File: config.mk
export PLATFORM = ihp-sg13g2
export DESIGN_NAME = sync_fifo
export DESIGN_NICKNAME = d
export VERILOG_FILES = /design/src/rtl/sync_fifo_pkg.sv /design/src/rtl/fifo_wrap_ctr.sv /design/src/rtl/sync_fifo.sv
export SDC_FILE = /design/constraint.sdc
export NUM_CORES = 1
export LEC_CHECK = 0
export ABC_AREA = 1
export ABC_CLOCK_PERIOD_IN_PS = 1830
export BUFFER_PORTS_ARGS = -buffer_cell sg13g2_buf_4
export CAP_MARGIN = 0
export CORE_AREA = 20 20 324 327
export DETAILED_ROUTE_END_ITERATION = 8
export DIE_AREA = 0 0 344 347
export PLACE_DENSITY = 0.9
export SLEW_MARGIN = 20
export SYNTH_ARGS = -nofsm -noshare
export SYNTH_HDL_FRONTEND = slang
export SYNTH_HIERARCHICAL = 1
export SYNTH_SLANG_ARGS = --single-unit
File: constraint.sdc
create_clock -name clk -period 1.83 [get_ports clk]
set_clock_uncertainty 0.1 [all_clocks]
set_input_delay 0.4575 -clock clk [delete_from_list [all_inputs] [get_ports clk]]
set_output_delay 0.4575 -clock clk [all_outputs]
set_load 0.1 [all_outputs]
File: src/rtl/sync_fifo_pkg.sv
// Shared sizing helpers, pointer wrap function and read-mode encoding for sync_fifo.
package sync_fifo_pkg;

    typedef enum logic {
        RD_STD  = 1'b0,
        RD_FWFT = 1'b1
    } rd_mode_e;

    function automatic int PTR_W(input int size);
        return $clog2(size);
    endfunction

    function automatic int LVL_W(input int size);
        return $clog2(size + 1);
    endfunction

    // Explicit modulo-size increment so non-power-of-two depths wrap correctly.
    function automatic int unsigned next_ptr(input int unsigned ptr, input int unsigned size);
        return (ptr == size - 32'd1) ? 32'd0 : ptr + 32'd1;
    endfunction

endpackage

File: src/rtl/fifo_wrap_ctr.sv
// Modulo-SIZE pointer register; advances by one on inc and wraps SIZE-1 -> 0.
module fifo_wrap_ctr
    import sync_fifo_pkg::*;
#(
    parameter int SIZE = 16
) (
    input  logic                      clk,
    input  logic                      rst,
    input  logic                      inc,
    output logic [PTR_W(SIZE)-1:0]    ptr
);

    localparam int PW = PTR_W(SIZE);

    logic [PW-1:0] r_ptr;

    always_ff @(posedge clk) begin
        if (rst) begin
            r_ptr <= '0;
        end else if (inc) begin
            r_ptr <= PW'(next_ptr(32'(r_ptr), SIZE));
        end
    end

    assign ptr = r_ptr;

endmodule

File: src/rtl/sync_fifo.sv
// Single-clock FIFO with arbitrary depth, exact fill level, programmable thresholds,
// optional first-word-fall-through reads and registered overflow/underflow pulses.
module sync_fifo
    import sync_fifo_pkg::*;
#(
    parameter int BITS      = 32,
    parameter int SIZE      = 16,
    parameter int FWFT      = 0,
    parameter int AF_THRESH = SIZE - 2,
    parameter int AE_THRESH = 1
) (
    input  logic                      clk,
    input  logic                      rst,
    input  logic                      wr_en,
    input  logic [BITS-1:0]           wr_data,
    output logic                      wr_full,
    output logic                      wr_almost_full,
    input  logic                      rd_en,
    output logic [BITS-1:0]           rd_data,
    output logic                      rd_empty,
    output logic                      rd_almost_empty,
    output logic [LVL_W(SIZE)-1:0]    level,
    output logic                      overflow,
    output logic                      underflow
);

    localparam int PW = PTR_W(SIZE);
    localparam int LW = LVL_W(SIZE);

    if (SIZE < 2) begin : g_chk_size
        $error("sync_fifo: SIZE must be >= 2");
    end
    if (AF_THRESH < 1 || AF_THRESH > SIZE) begin : g_chk_af
        $error("sync_fifo: AF_THRESH must be in 1..SIZE");
    end
    if (AE_THRESH < 0 || AE_THRESH >= SIZE) begin : g_chk_ae
        $error("sync_fifo: AE_THRESH must be in 0..SIZE-1");
    end
    if (FWFT != int'(RD_STD) && FWFT != int'(RD_FWFT)) begin : g_chk_fwft
        $error("sync_fifo: FWFT must be 0 or 1");
    end

    logic [BITS-1:0] r_mem [SIZE];
    logic [LW-1:0]   r_level;
    logic            r_overflow;
    logic            r_underflow;
    logic [PW-1:0]   w_wr_ptr;
    logic [PW-1:0]   w_rd_ptr;
    logic            w_wr_acc;
    logic            w_rd_acc;

    // Accepts use the registered flags, so a full write or empty read is dropped
    // regardless of what the other side does in the same cycle.
    assign w_wr_acc = wr_en & ~wr_full;
    assign w_rd_acc = rd_en & ~rd_empty;

    fifo_wrap_ctr #(.SIZE(SIZE)) u_wr_ptr (
        .clk (clk),
        .rst (rst),
        .inc (w_wr_acc),
        .ptr (w_wr_ptr)
    );

    fifo_wrap_ctr #(.SIZE(SIZE)) u_rd_ptr (
        .clk (clk),
        .rst (rst),
        .inc (w_rd_acc),
        .ptr (w_rd_ptr)
    );

    always_ff @(posedge clk) begin
        if (w_wr_acc) begin
            r_mem[w_wr_ptr] <= wr_data;
        end
    end

    always_ff @(posedge clk) begin
        if (rst) begin
            r_level     <= '0;
            r_overflow  <= 1'b0;
            r_underflow <= 1'b0;
        end else begin
            if (w_wr_acc && !w_rd_acc) begin
                r_level <= r_level + LW'(1);
            end else if (!w_wr_acc && w_rd_acc) begin
                r_level <= r_level - LW'(1);
            end
            r_overflow  <= wr_en & wr_full;
            r_underflow <= rd_en & rd_empty;
        end
    end

    assign level           = r_level;
    assign wr_full         = (r_level == LW'(SIZE));
    assign rd_empty        = (r_level == '0);
    assign wr_almost_full  = (r_level >= LW'(AF_THRESH));
    assign rd_almost_empty = (r_level <= LW'(AE_THRESH));
    assign overflow        = r_overflow;
    assign underflow       = r_underflow;

    if (FWFT == int'(RD_FWFT)) begin : g_fwft
        assign rd_data = r_mem[w_rd_ptr];
    end else begin : g_std
        logic [BITS-1:0] r_rd_data;

        always_ff @(posedge clk) begin
            if (rst) begin
                r_rd_data <= '0;
            end else if (w_rd_acc) begin
                r_rd_data <= r_mem[w_rd_ptr];
            end
        end

        assign rd_data = r_rd_data;
    end

endmodule

==> flow_metrics.tcl, run 1 <==
set metrics [dict create \
    status "complete, but fails checks" \
    violations "fanout limit" \
    synth_comb_area_leader "simple AND/OR/NAND/NOR gates" \
    grt_max_degree 17 \
    min_path_cells 2 \
    yosys-mux-area-fraction 0 \
    clock_sinks 559 \
    r2r_slack_ns 0.04 \
    h-tree-depth 4 \
    drtIter0Drc 2256 \
    final_cell_mix "599 x o21ai_1, 559 x tiehi, 555 x dfrbpq_1" \
    fmax_mhz 559 \
    antenna_found_initial 0 \
    cts-hold-fix-buffers 0 \
    synth.avg_cell_area_um2 17.3 \
    grt_pass1_vias 24236 \
    drv_slew 0 \
    initial_core_util 0.596 \
    cpPeakStageDelay_ns 0.26 \
    io_buffers 78 \
    ys_seq_area_frac 0.500 \
    ir_worst_vdd_uv 16500 \
    worst_pin_slew_ns 0.314 \
    layout_setup_ws_ns 0.0415 \
    path_max_fanout 8 \
    path_class "reg2reg" \
    critPathMostFrequentCell "nand2_2" \
    hp-class "reg2reg" \
    antenna_cells 0 \
    hold_path_end "r_mem[12][22]" \
    yosysTopAreaCell "dfrbpq_1" \
    taps 0 \
    cts_tree "built" \
    finalHoldViolations 0 \
    grt_first_pass_wirelength_um 177000 \
    hpwl_um 80800 \
    setup_viol 0 \
    synth_compound_area_frac 0.119 \
    final_cells 4096 \
    place_inst 3996 \
    fp.dieH_um 347 \
    ant_nets 0 \
    pin_count 79 \
    synthTopCellsByArea "dfrbpq_1 50%, o21ai_1 9.9%, nand2_2 9.3%" \
    cp-start-kind "register" \
    place_ws_ns 0.0540 \
    drc_errors 0 \
    dr.pass1.iters 5 \
    r2r-end "r_mem[10][1]" \
    max_cap_viol_count 0 \
    min_period_ns 1.79 \
    syn_inst 3171 \
    clk_latency_ns 0.34 \
    detail_route.wirelength_um 117000 \
    arrival_ns 1.88 \
    place.gp.congestion 0.468 \
    drive_gt1_frac 0.202 \
    crit_buf_inv 2 \
    clk_pin_slew_worst_paths_ns 0.03 \
    nNetsFinal 4123 \
    worst_r2r_path_depth 9 \
    crit_path_top_delay_cell "nand4_1" \
    fin_hold_ws_ns 0.185 \
    final_common_cell "o21ai_1" \
    cts_buffers 87 \
    leakagePower_nw 2340 \
    syn_area_mm2 0.0547 \
    ys_ff_latch 559 \
    core_area_mm2 0.0919 \
    min_from "r_mem[12][22]" \
    clock_path_buffers 3 \
    yosys.area_share.simple 0.250 \
    vias_per_cell 6.15 \
    critPathTopFamily "simple AND/OR/NAND/NOR gates" \
    maxSlewHeadroom 0.875 \
    path_cells "nor2_2 > nand4_1 > nand2_2 > nor3_2 > nand2_2 > buf_4 > buf_1 > nand2_1 > o21ai_1" \
    wire_per_inst_um 28.6 \
    yosys_warnings 5 \
    synth_flop_cell "dfrbpq_1" \
    num_vias 25171 \
    areaGrowthSynthToFinish_pct 13.5 \
    synth.distinct_cells 30 \
    dieWidth_um 344 \
    rr_startpoint "level[1]" \
    yosys.area_share.xor_xnor 0.000530 \
    groute.usage.overall 0.125 \
    num_rows 80 \
    drv_fanout 1 \
    finalCritPeriodShare 0.977 \
    cts_root_buf "buf_16" \
    power.density_mw_per_mm2 626 \
    end_kind "register" \
    synth_top_area_frac 0.500 \
    grt-ovfl-total 0 \
    die_area_mm2 0.119 \
    cp_data_required_time_ns 1.92 \
]
worst register-to-register path: cells and delay by family, from the launching register on:
family / cells / stage delay, ns
AND/OR/NAND/NOR: 6 / 0.88
buffers and inverters: 2 / 0.37
flip-flops: 1 / 0.23
AO/OA/AOI/OAI: 1 / 0.07
sequential cells by signal (all words and copies together) (netlist names):
signal        count
level             5
overflow          1
r_mem           512
rd_data          32
u_rd_ptr/ptr      4
u_wr_ptr/ptr      4
underflow         1
power breakdown:
part | switching, mW | total, mW | internal, mW
registers | 0.827 | 19.8 | 19.0
logic | 4.95 | 7.57 | 2.62
clock network | 3.86 | 11.5 | 7.69
worst max path at each step:
stage	from	endpoint	slack [ns]	cells after the start
floorplan	level[0]	u_rd_ptr/ptr[3]	0.0006	13
global route	level[1]	r_mem[7][15]	-0.02	10
detailed placement	wr_en	r_mem[14][16]	0.05	7
global placement	wr_en	r_mem[1][23]	0.14	7
CTS	level[1]	r_mem[14][31]	0.05	9
finish	level[1]	r_mem[10][1]	0.04	9
area by class of cell:
type	instances	area, um^2
tie	559	4060
sequential	559	27400
inverter	141	802
clock inverter	1	5.44
fill	3924	29800
multi-input combinational	2197	20200
clock buffer	97	4400
timing repair buffer	542	5240
Yosys cell counts, types with 6 or more instances:
cell,count
nor2b_2,6
buf_1,62
buf_4,26
nor2_1,105
nand3_1,232
inv_2,9
nor2b_1,14
nor3_1,14
dfrbpq_1,559
nand2_1,397
nand3b_1,67
inv_1,130
buf_2,64
o21ai_1,599
nand2_2,470
nand2b_1,156
buf_16,98
buf_8,19
a21oi_1,119
layer usage:
layer	routed length, um	GRT usage	up-vias	part of all wire
Metal5	163	0	-	0.0014
Metal1	-	-	12092	-
Metal2	57100	0.311	11548	0.49
Metal3	49700	0.191	1504	0.42
Metal4	10200	0.0106	27	0.087
stage by stage:
stage	power, mW	area (um^2)	setup TNS (ns)	util
2_1_floorplan	25.1	58800	0	-
3_3_place_gp	26.8	57700	0	0.628
3_5_place_dp	27.1	57700	0	0.628
4_1_cts	38.7	62100	0	0.676
5_1_grt	40.0	62100	-0.0184	0.676
6_report	38.9	62100	0	0.676
what timing repair did:
item | 4_1_cts | 5_1_grt
setup buffers | 0 | 2
setup endpoints to repair | 1 | 15
gates resized for setup | 1 | 9
pin swaps | 0 | 2
kinds of logic after synthesis:
kind of cell / count (synthesis)
buf+inv: 412
xor+xnor: 2
other cells: 3
flops: 559
simple gates: 1477
compound gates: 718
Note: power is estimated with default switching activity, not from simulation.
==> inputs of run 2 (changes only) <==
--- a/config.mk
+++ b/config.mk
@@ -13,6 +13,7 @@
 export DETAILED_ROUTE_END_ITERATION = 8
 export DIE_AREA = 0 0 344 347
 export PLACE_DENSITY = 0.9
+export REMOVE_ABC_BUFFERS = 1
 export SLEW_MARGIN = 20
 export SYNTH_ARGS = -nofsm -noshare
 export SYNTH_HDL_FRONTEND = slang
==> flow_metrics.tcl, run 2 (synthesis gave the netlist of run 1 again) <==
set metrics [dict create \
    finish.utilization 0.674 \
    path_max_fanout 8 \
    num_vias 24672 \
    cts_root_buf "buf_16" \
    worst_pin_slew_ns 0.303 \
    drv_fanout 1 \
    finalCritPeriodShare 0.951 \
    wl_metal4_um 8770 \
    io_buffers 78 \
    clock_sinks 559 \
    cts-hold-fix-buffers 0 \
    top_usage_layer "Metal2" \
    power.density_mw_per_mm2 622 \
    regMostFlops "r_mem" \
    leakagePower_nw 2330 \
    ir_worst_vdd_uv 14900 \
    wire_per_inst_um 27.0 \
    metal2_length_um 56100 \
    antenna_cells 0 \
    fillCellCount 4009 \
    layout_setup_ws_ns 0.0897 \
    arrival_ns 1.81 \
    grt_use_metal3 0.177 \
    place.gp.congestion 0.470 \
    r2r_slack_ns 0.09 \
    cp_data_required_time_ns 1.90 \
    cp-start-kind "register" \
    final_cells 4087 \
    initial_core_util 0.596 \
    grt-ovfl-total 0 \
    drive_gt1_frac 0.201 \
    drv_slew 0 \
    antenna_found_initial 0 \
    power_switching_mw 9.29 \
    pin_count 79 \
    h-tree-depth 4 \
    maxSlewHeadroom 0.879 \
    p_sw_frac 0.241 \
    max_cap_viol_count 0 \
    largest_reg_flops 512 \
    multi_input_area_mm2 0.0202 \
    fp.dieH_um 347 \
    clock_path_buffers 3 \
    p_clk_frac 0.299 \
    status "complete, but fails checks" \
    vias_per_cell 6.04 \
    final_cell_mix "599 x o21ai_1, 559 x dfrbpq_1, 559 x tiehi" \
    clk_pin_slew_worst_paths_ns 0.02 \
    drtIter0Drc 1716 \
    path_class "reg2reg" \
    internal_power_mw 29.2 \
    violations "fanout limit" \
    end_kind "register" \
    grt_first_pass_wirelength_um 170000 \
    cts_tree "built" \
    routed-wl-metal3_um 45200 \
    finalSetupTns_ns 0 \
    use_metal2 0.300 \
    hp-class "reg2reg" \
    place_inst 3987 \
    detail_route.wirelength_um 110000 \
    clk_latency_ns 0.33 \
    min_period_ns 1.74 \
    hpwl_um 77100 \
    finalHoldViolations 0 \
    nNetsFinal 4114 \
    fmax_mhz 575 \
    core_area_mm2 0.0919 \
    cts_buffers 87 \
    seq_area_mm2 0.0274 \
    seqPwrFrac 0.513 \
    num_rows 80 \
    final_common_cell "o21ai_1" \
    combPwrFrac 0.188 \
    groute.usage.overall 0.118 \
    dr.pass1.iters 7 \
    grt_use_metal4 0.00774 \
    place_ws_ns -0.0338 \
    setup_viol 0 \
    grt_pass1_vias 24066 \
    dieWidth_um 344 \
    die_area_mm2 0.119 \
    ant_nets 0 \
    grt_max_degree 17 \
    taps 0 \
    drc_errors 0 \
    areaGrowthSynthToFinish_pct 13.1 \
]
## run 2: cell types whose count changed in the layout (fill, tap and decap cells not counted)
cell / delta
nor3_2: -1
buf_8: -6
dfrbpq_1: +4
dfrbpq_2: -4
nand2_2: -1
buf_4: -2
nor3_1: +1
nor2b_2: -1
buf_2: +9
buf_1: -10
nand2_1: +1
nor2b_1: +1
## run 2: final timing paths
check	startpoint	end	depth (start not counted)
worst min register to register	r_mem[9][21]	r_mem[9][21]	2
worst min-delay path	r_mem[9][21]	r_mem[9][21]	2
worst max register to register	level[3]	r_mem[15][18]	8
worst max-delay path	level[3]	r_mem[15][18]	8
## run 2: final cells by class
type | instances | area share
Sequential cell | 559 | 0.442
Multi-Input combinational cell | 2197 | 0.326
Timing Repair Buffer | 533 | 0.0820
Clock buffer | 97 | 0.0710
Tie cell | 559 | 0.0655
Inverter | 141 | 0.0129
Clock inverter | 1 | 0.0000879
## run 2: metal layers
layer | up-vias | share of wire
Metal1 | 12062 | -
Metal2 | 11225 | 0.51
Metal3 | 1358 | 0.41
Metal4 | 27 | 0.080
Metal5 | - | 0.0015
## run 2: power by group through the flow
stage | logic (mW) | registers [mW] | clock network (mW)
2_1_floorplan | 3.89 | 20.9 | 0
3_3_place_gp | 6.77 | 19.8 | 0
3_5_place_dp | 6.98 | 19.9 | 0
4_1_cts | 7.14 | 19.8 | 11.5
5_1_grt | 7.87 | 19.9 | 11.9
6_report | 7.24 | 19.8 | 11.5
## run 2: repair_timing
| item | in CTS | in global routing |
|---|---|---|
| gates resized for setup | 0 | 4 |
| hold endpoints to repair | 0 | 0 |
| setup buffers | 0 | 2 |
| endpoints found under the setup margin | 0 | 9 |
## run 2: critical path, stage by stage, from the launching register on
cell and delay, ns:
dfrbpq_1 0.31, inv_8 0.05, nand4_1 0.07, nand2_2 0.15, nor3_2 0.22, nand2_2 0.15, buf_2 0.15, buf_1 0.20
o21ai_1 0.18
## run 2: through the flow
stage	hold WS (ns)	cell area (um^2)	total power [mW]
after floorplan	0.166	52400	24.8
after global placement	0.174	57500	26.6
after detailed placement	0.177	57500	26.8
after CTS	0.139	61900	38.4
after global routing	0.140	61900	39.7
final	0.185	61900	38.5
==> inputs of run 3 (changes only) <==
--- a/config.mk
+++ b/config.mk
@@ -6,7 +6,6 @@
 export NUM_CORES = 1
 export LEC_CHECK = 0
 export ABC_AREA = 1
-export ABC_CLOCK_PERIOD_IN_PS = 1830
 export BUFFER_PORTS_ARGS = -buffer_cell sg13g2_buf_4
 export CAP_MARGIN = 0
 export CORE_AREA = 20 20 324 327
==> constraint.sdc (replaced) <==
create_clock -name clk -period 1.95 [get_ports clk]
set_clock_uncertainty 0.1 [all_clocks]
set_input_delay 0.4875 -clock clk [delete_from_list [all_inputs] [get_ports clk]]
set_output_delay 0.4875 -clock clk [all_outputs]
set_load 0.1 [all_outputs]
==> flow_metrics.tcl, run 3 (synthesis gave the netlist of run 1 again) <==
set metrics [dict create \
    status "complete, but fails checks" \
    violations "fanout limit" \
    grt_max_degree 17 \
    clock_sinks 559 \
    io_buffers 78 \
    max_cap_viol_count 0 \
    antenna_cells 0 \
    postPlaceCellArea_mm2 0.0575 \
    crit_buf_inv 1 \
    pin_count 79 \
    cts_tree "built" \
    finalCritPeriodShare 0.926 \
    path_max_fanout 7 \
    taps 0 \
    dr.pass1.iters 5 \
    drtIter0Drc 1693 \
    finalHoldViolations 0 \
    maxSlewHeadroom 0.821 \
    num_rows 80 \
    fin_hold_ws_ns 0.186 \
    drv_fanout 1 \
    final_cells 4078 \
    path_cells "nor2_2 > nand2_2 > nor3_1 > buf_4" \
    h-tree-depth 4 \
    startpoint "level[1]" \
    num_vias 24267 \
    end_kind "output port" \
    worst_r2r_path_depth 9 \
    areaGrowthSynthToFinish_pct 13.1 \
    vias_per_cell 5.95 \
    drc_errors 0 \
    finalSetupTns_ns 0 \
    cts_setup_buffers 0 \
    core_area_mm2 0.0919 \
    critical_path.endpoint "wr_full" \
    regMostFlops "r_mem" \
    r2r-end "r_mem[11][0]" \
    setup_viol 0 \
    nNetsFinal 4105 \
    initial_core_util 0.596 \
    finish.utilization 0.674 \
    worst_pin_slew_ns 0.449 \
    grt_first_pass_wirelength_um 168000 \
    fillCellCount 4089 \
    leakagePower_nw 2320 \
    path_class "reg2out" \
    final_common_cell "o21ai_1" \
    cts_buffers 87 \
    clock_path_buffers 3 \
    hpwl_um 77600 \
    cp-start-kind "register" \
    place.gp.congestion 0.468 \
    ant_nets 0 \
    min_path_cells 2 \
    crit_path_top_delay_cell "dfrbpq_1" \
    rr_startpoint "level[1]" \
    hp-class "reg2reg" \
    post_cts_resized 0 \
    grt_pass1_vias 23706 \
    grt-ovfl-total 0 \
    dieWidth_um 344 \
    critPathTopFamily "simple AND/OR/NAND/NOR gates" \
    wire_per_inst_um 26.9 \
    final_cell_mix "599 x o21ai_1, 559 x dfrbpq_1, 559 x tiehi" \
    cp_data_required_time_ns 1.36 \
    clk_pin_slew_worst_paths_ns 0.02 \
    rsz0062_at_grt "false" \
    fmax_mhz 554 \
    groute.usage.overall 0.118 \
    drive_gt1_frac 0.195 \
    clk_latency_ns 0.34 \
    arrival_ns 1.22 \
    largest_reg_flops 512 \
    drv_slew 0 \
    ir_worst_vdd_uv 13200 \
    cp.depth 4 \
    stdcell_area_mm2 0.0619 \
    r2r_slack_ns 0.16 \
    detail_route.wirelength_um 110000 \
    cts-hold-fix-buffers 0 \
    antenna_found_initial 0 \
    min_period_ns 1.81 \
    cpPeakStageDelay_ns 0.23 \
    die_area_mm2 0.119 \
    place_inst 3980 \
    cts_root_buf "buf_16" \
    fp.dieH_um 347 \
    power.density_mw_per_mm2 583 \
]
==> run 3: cell types whose count changed in the layout (fill, tap and decap cells not counted) <==
cell	change
buf_2	-33
buf_1	+17
buf_8	+5
buf_4	+2
nor3_1	+1
nor3_2	-1
==> run 3: tightest hold or removal path, delay by kind of cell, from the launching register on <==
kind,cells,cell delay [ns]
DFF,1,0.18
and+or+nand+nor,1,0.04
AOI/OAI and AO/OA,1,0.04
==> run 3: power by group <==
| group | switching, mW | total, mW | internal (mW) |
|---|---|---|---|
| Clock | 3.53 | 10.8 | 7.22 |
| Combinational | 4.33 | 6.79 | 2.46 |
| Sequential | 0.746 | 18.5 | 17.8 |
==> run 3: worst min path at each step <==
stage / start / end
2_1_floorplan: r_mem[0][0] / r_mem[0][0]
3_3_place_gp: r_mem[3][0] / r_mem[3][0]
3_5_place_dp: r_mem[1][3] / r_mem[1][3]
4_1_cts: rst / u_wr_ptr/ptr[0]
5_1_grt: rst / u_wr_ptr/ptr[0]
6_report: r_mem[5][9] / r_mem[5][9]
==> run 3: area by class of cell <==
cell class,count,area (um^2),area share
flip-flops and latches,559,27400,0.442
multi-input cells,2197,20200,0.326
repair buffers,524,5050,0.0816
clock buffers,97,4400,0.0711
tie cells,559,4060,0.0655
inverters,141,802,0.0130
clock inverters,1,5.44,0.0000879
==> run 3: per-stage QoR <==
stage	power, mW	setup WS, ns
2_1_floorplan	23.2	-3.76
3_3_place_gp	25.0	0.204
3_5_place_dp	25.3	0.137
6_report	36.1	0.144
5_1_grt	37.2	0.0113
4_1_cts	36.0	0.110
==> run 3: metal layers <==
layer / wire (um) / share of wire / track usage / up-vias
Metal1: - / - / - / 12069
Metal2: 56900 / 0.52 / 0.297 / 11124
Metal3: 45100 / 0.41 / 0.178 / 1057
Metal4: 7460 / 0.068 / 0.00889 / 17
Metal5: 96 / 0.00088 / 0 / -
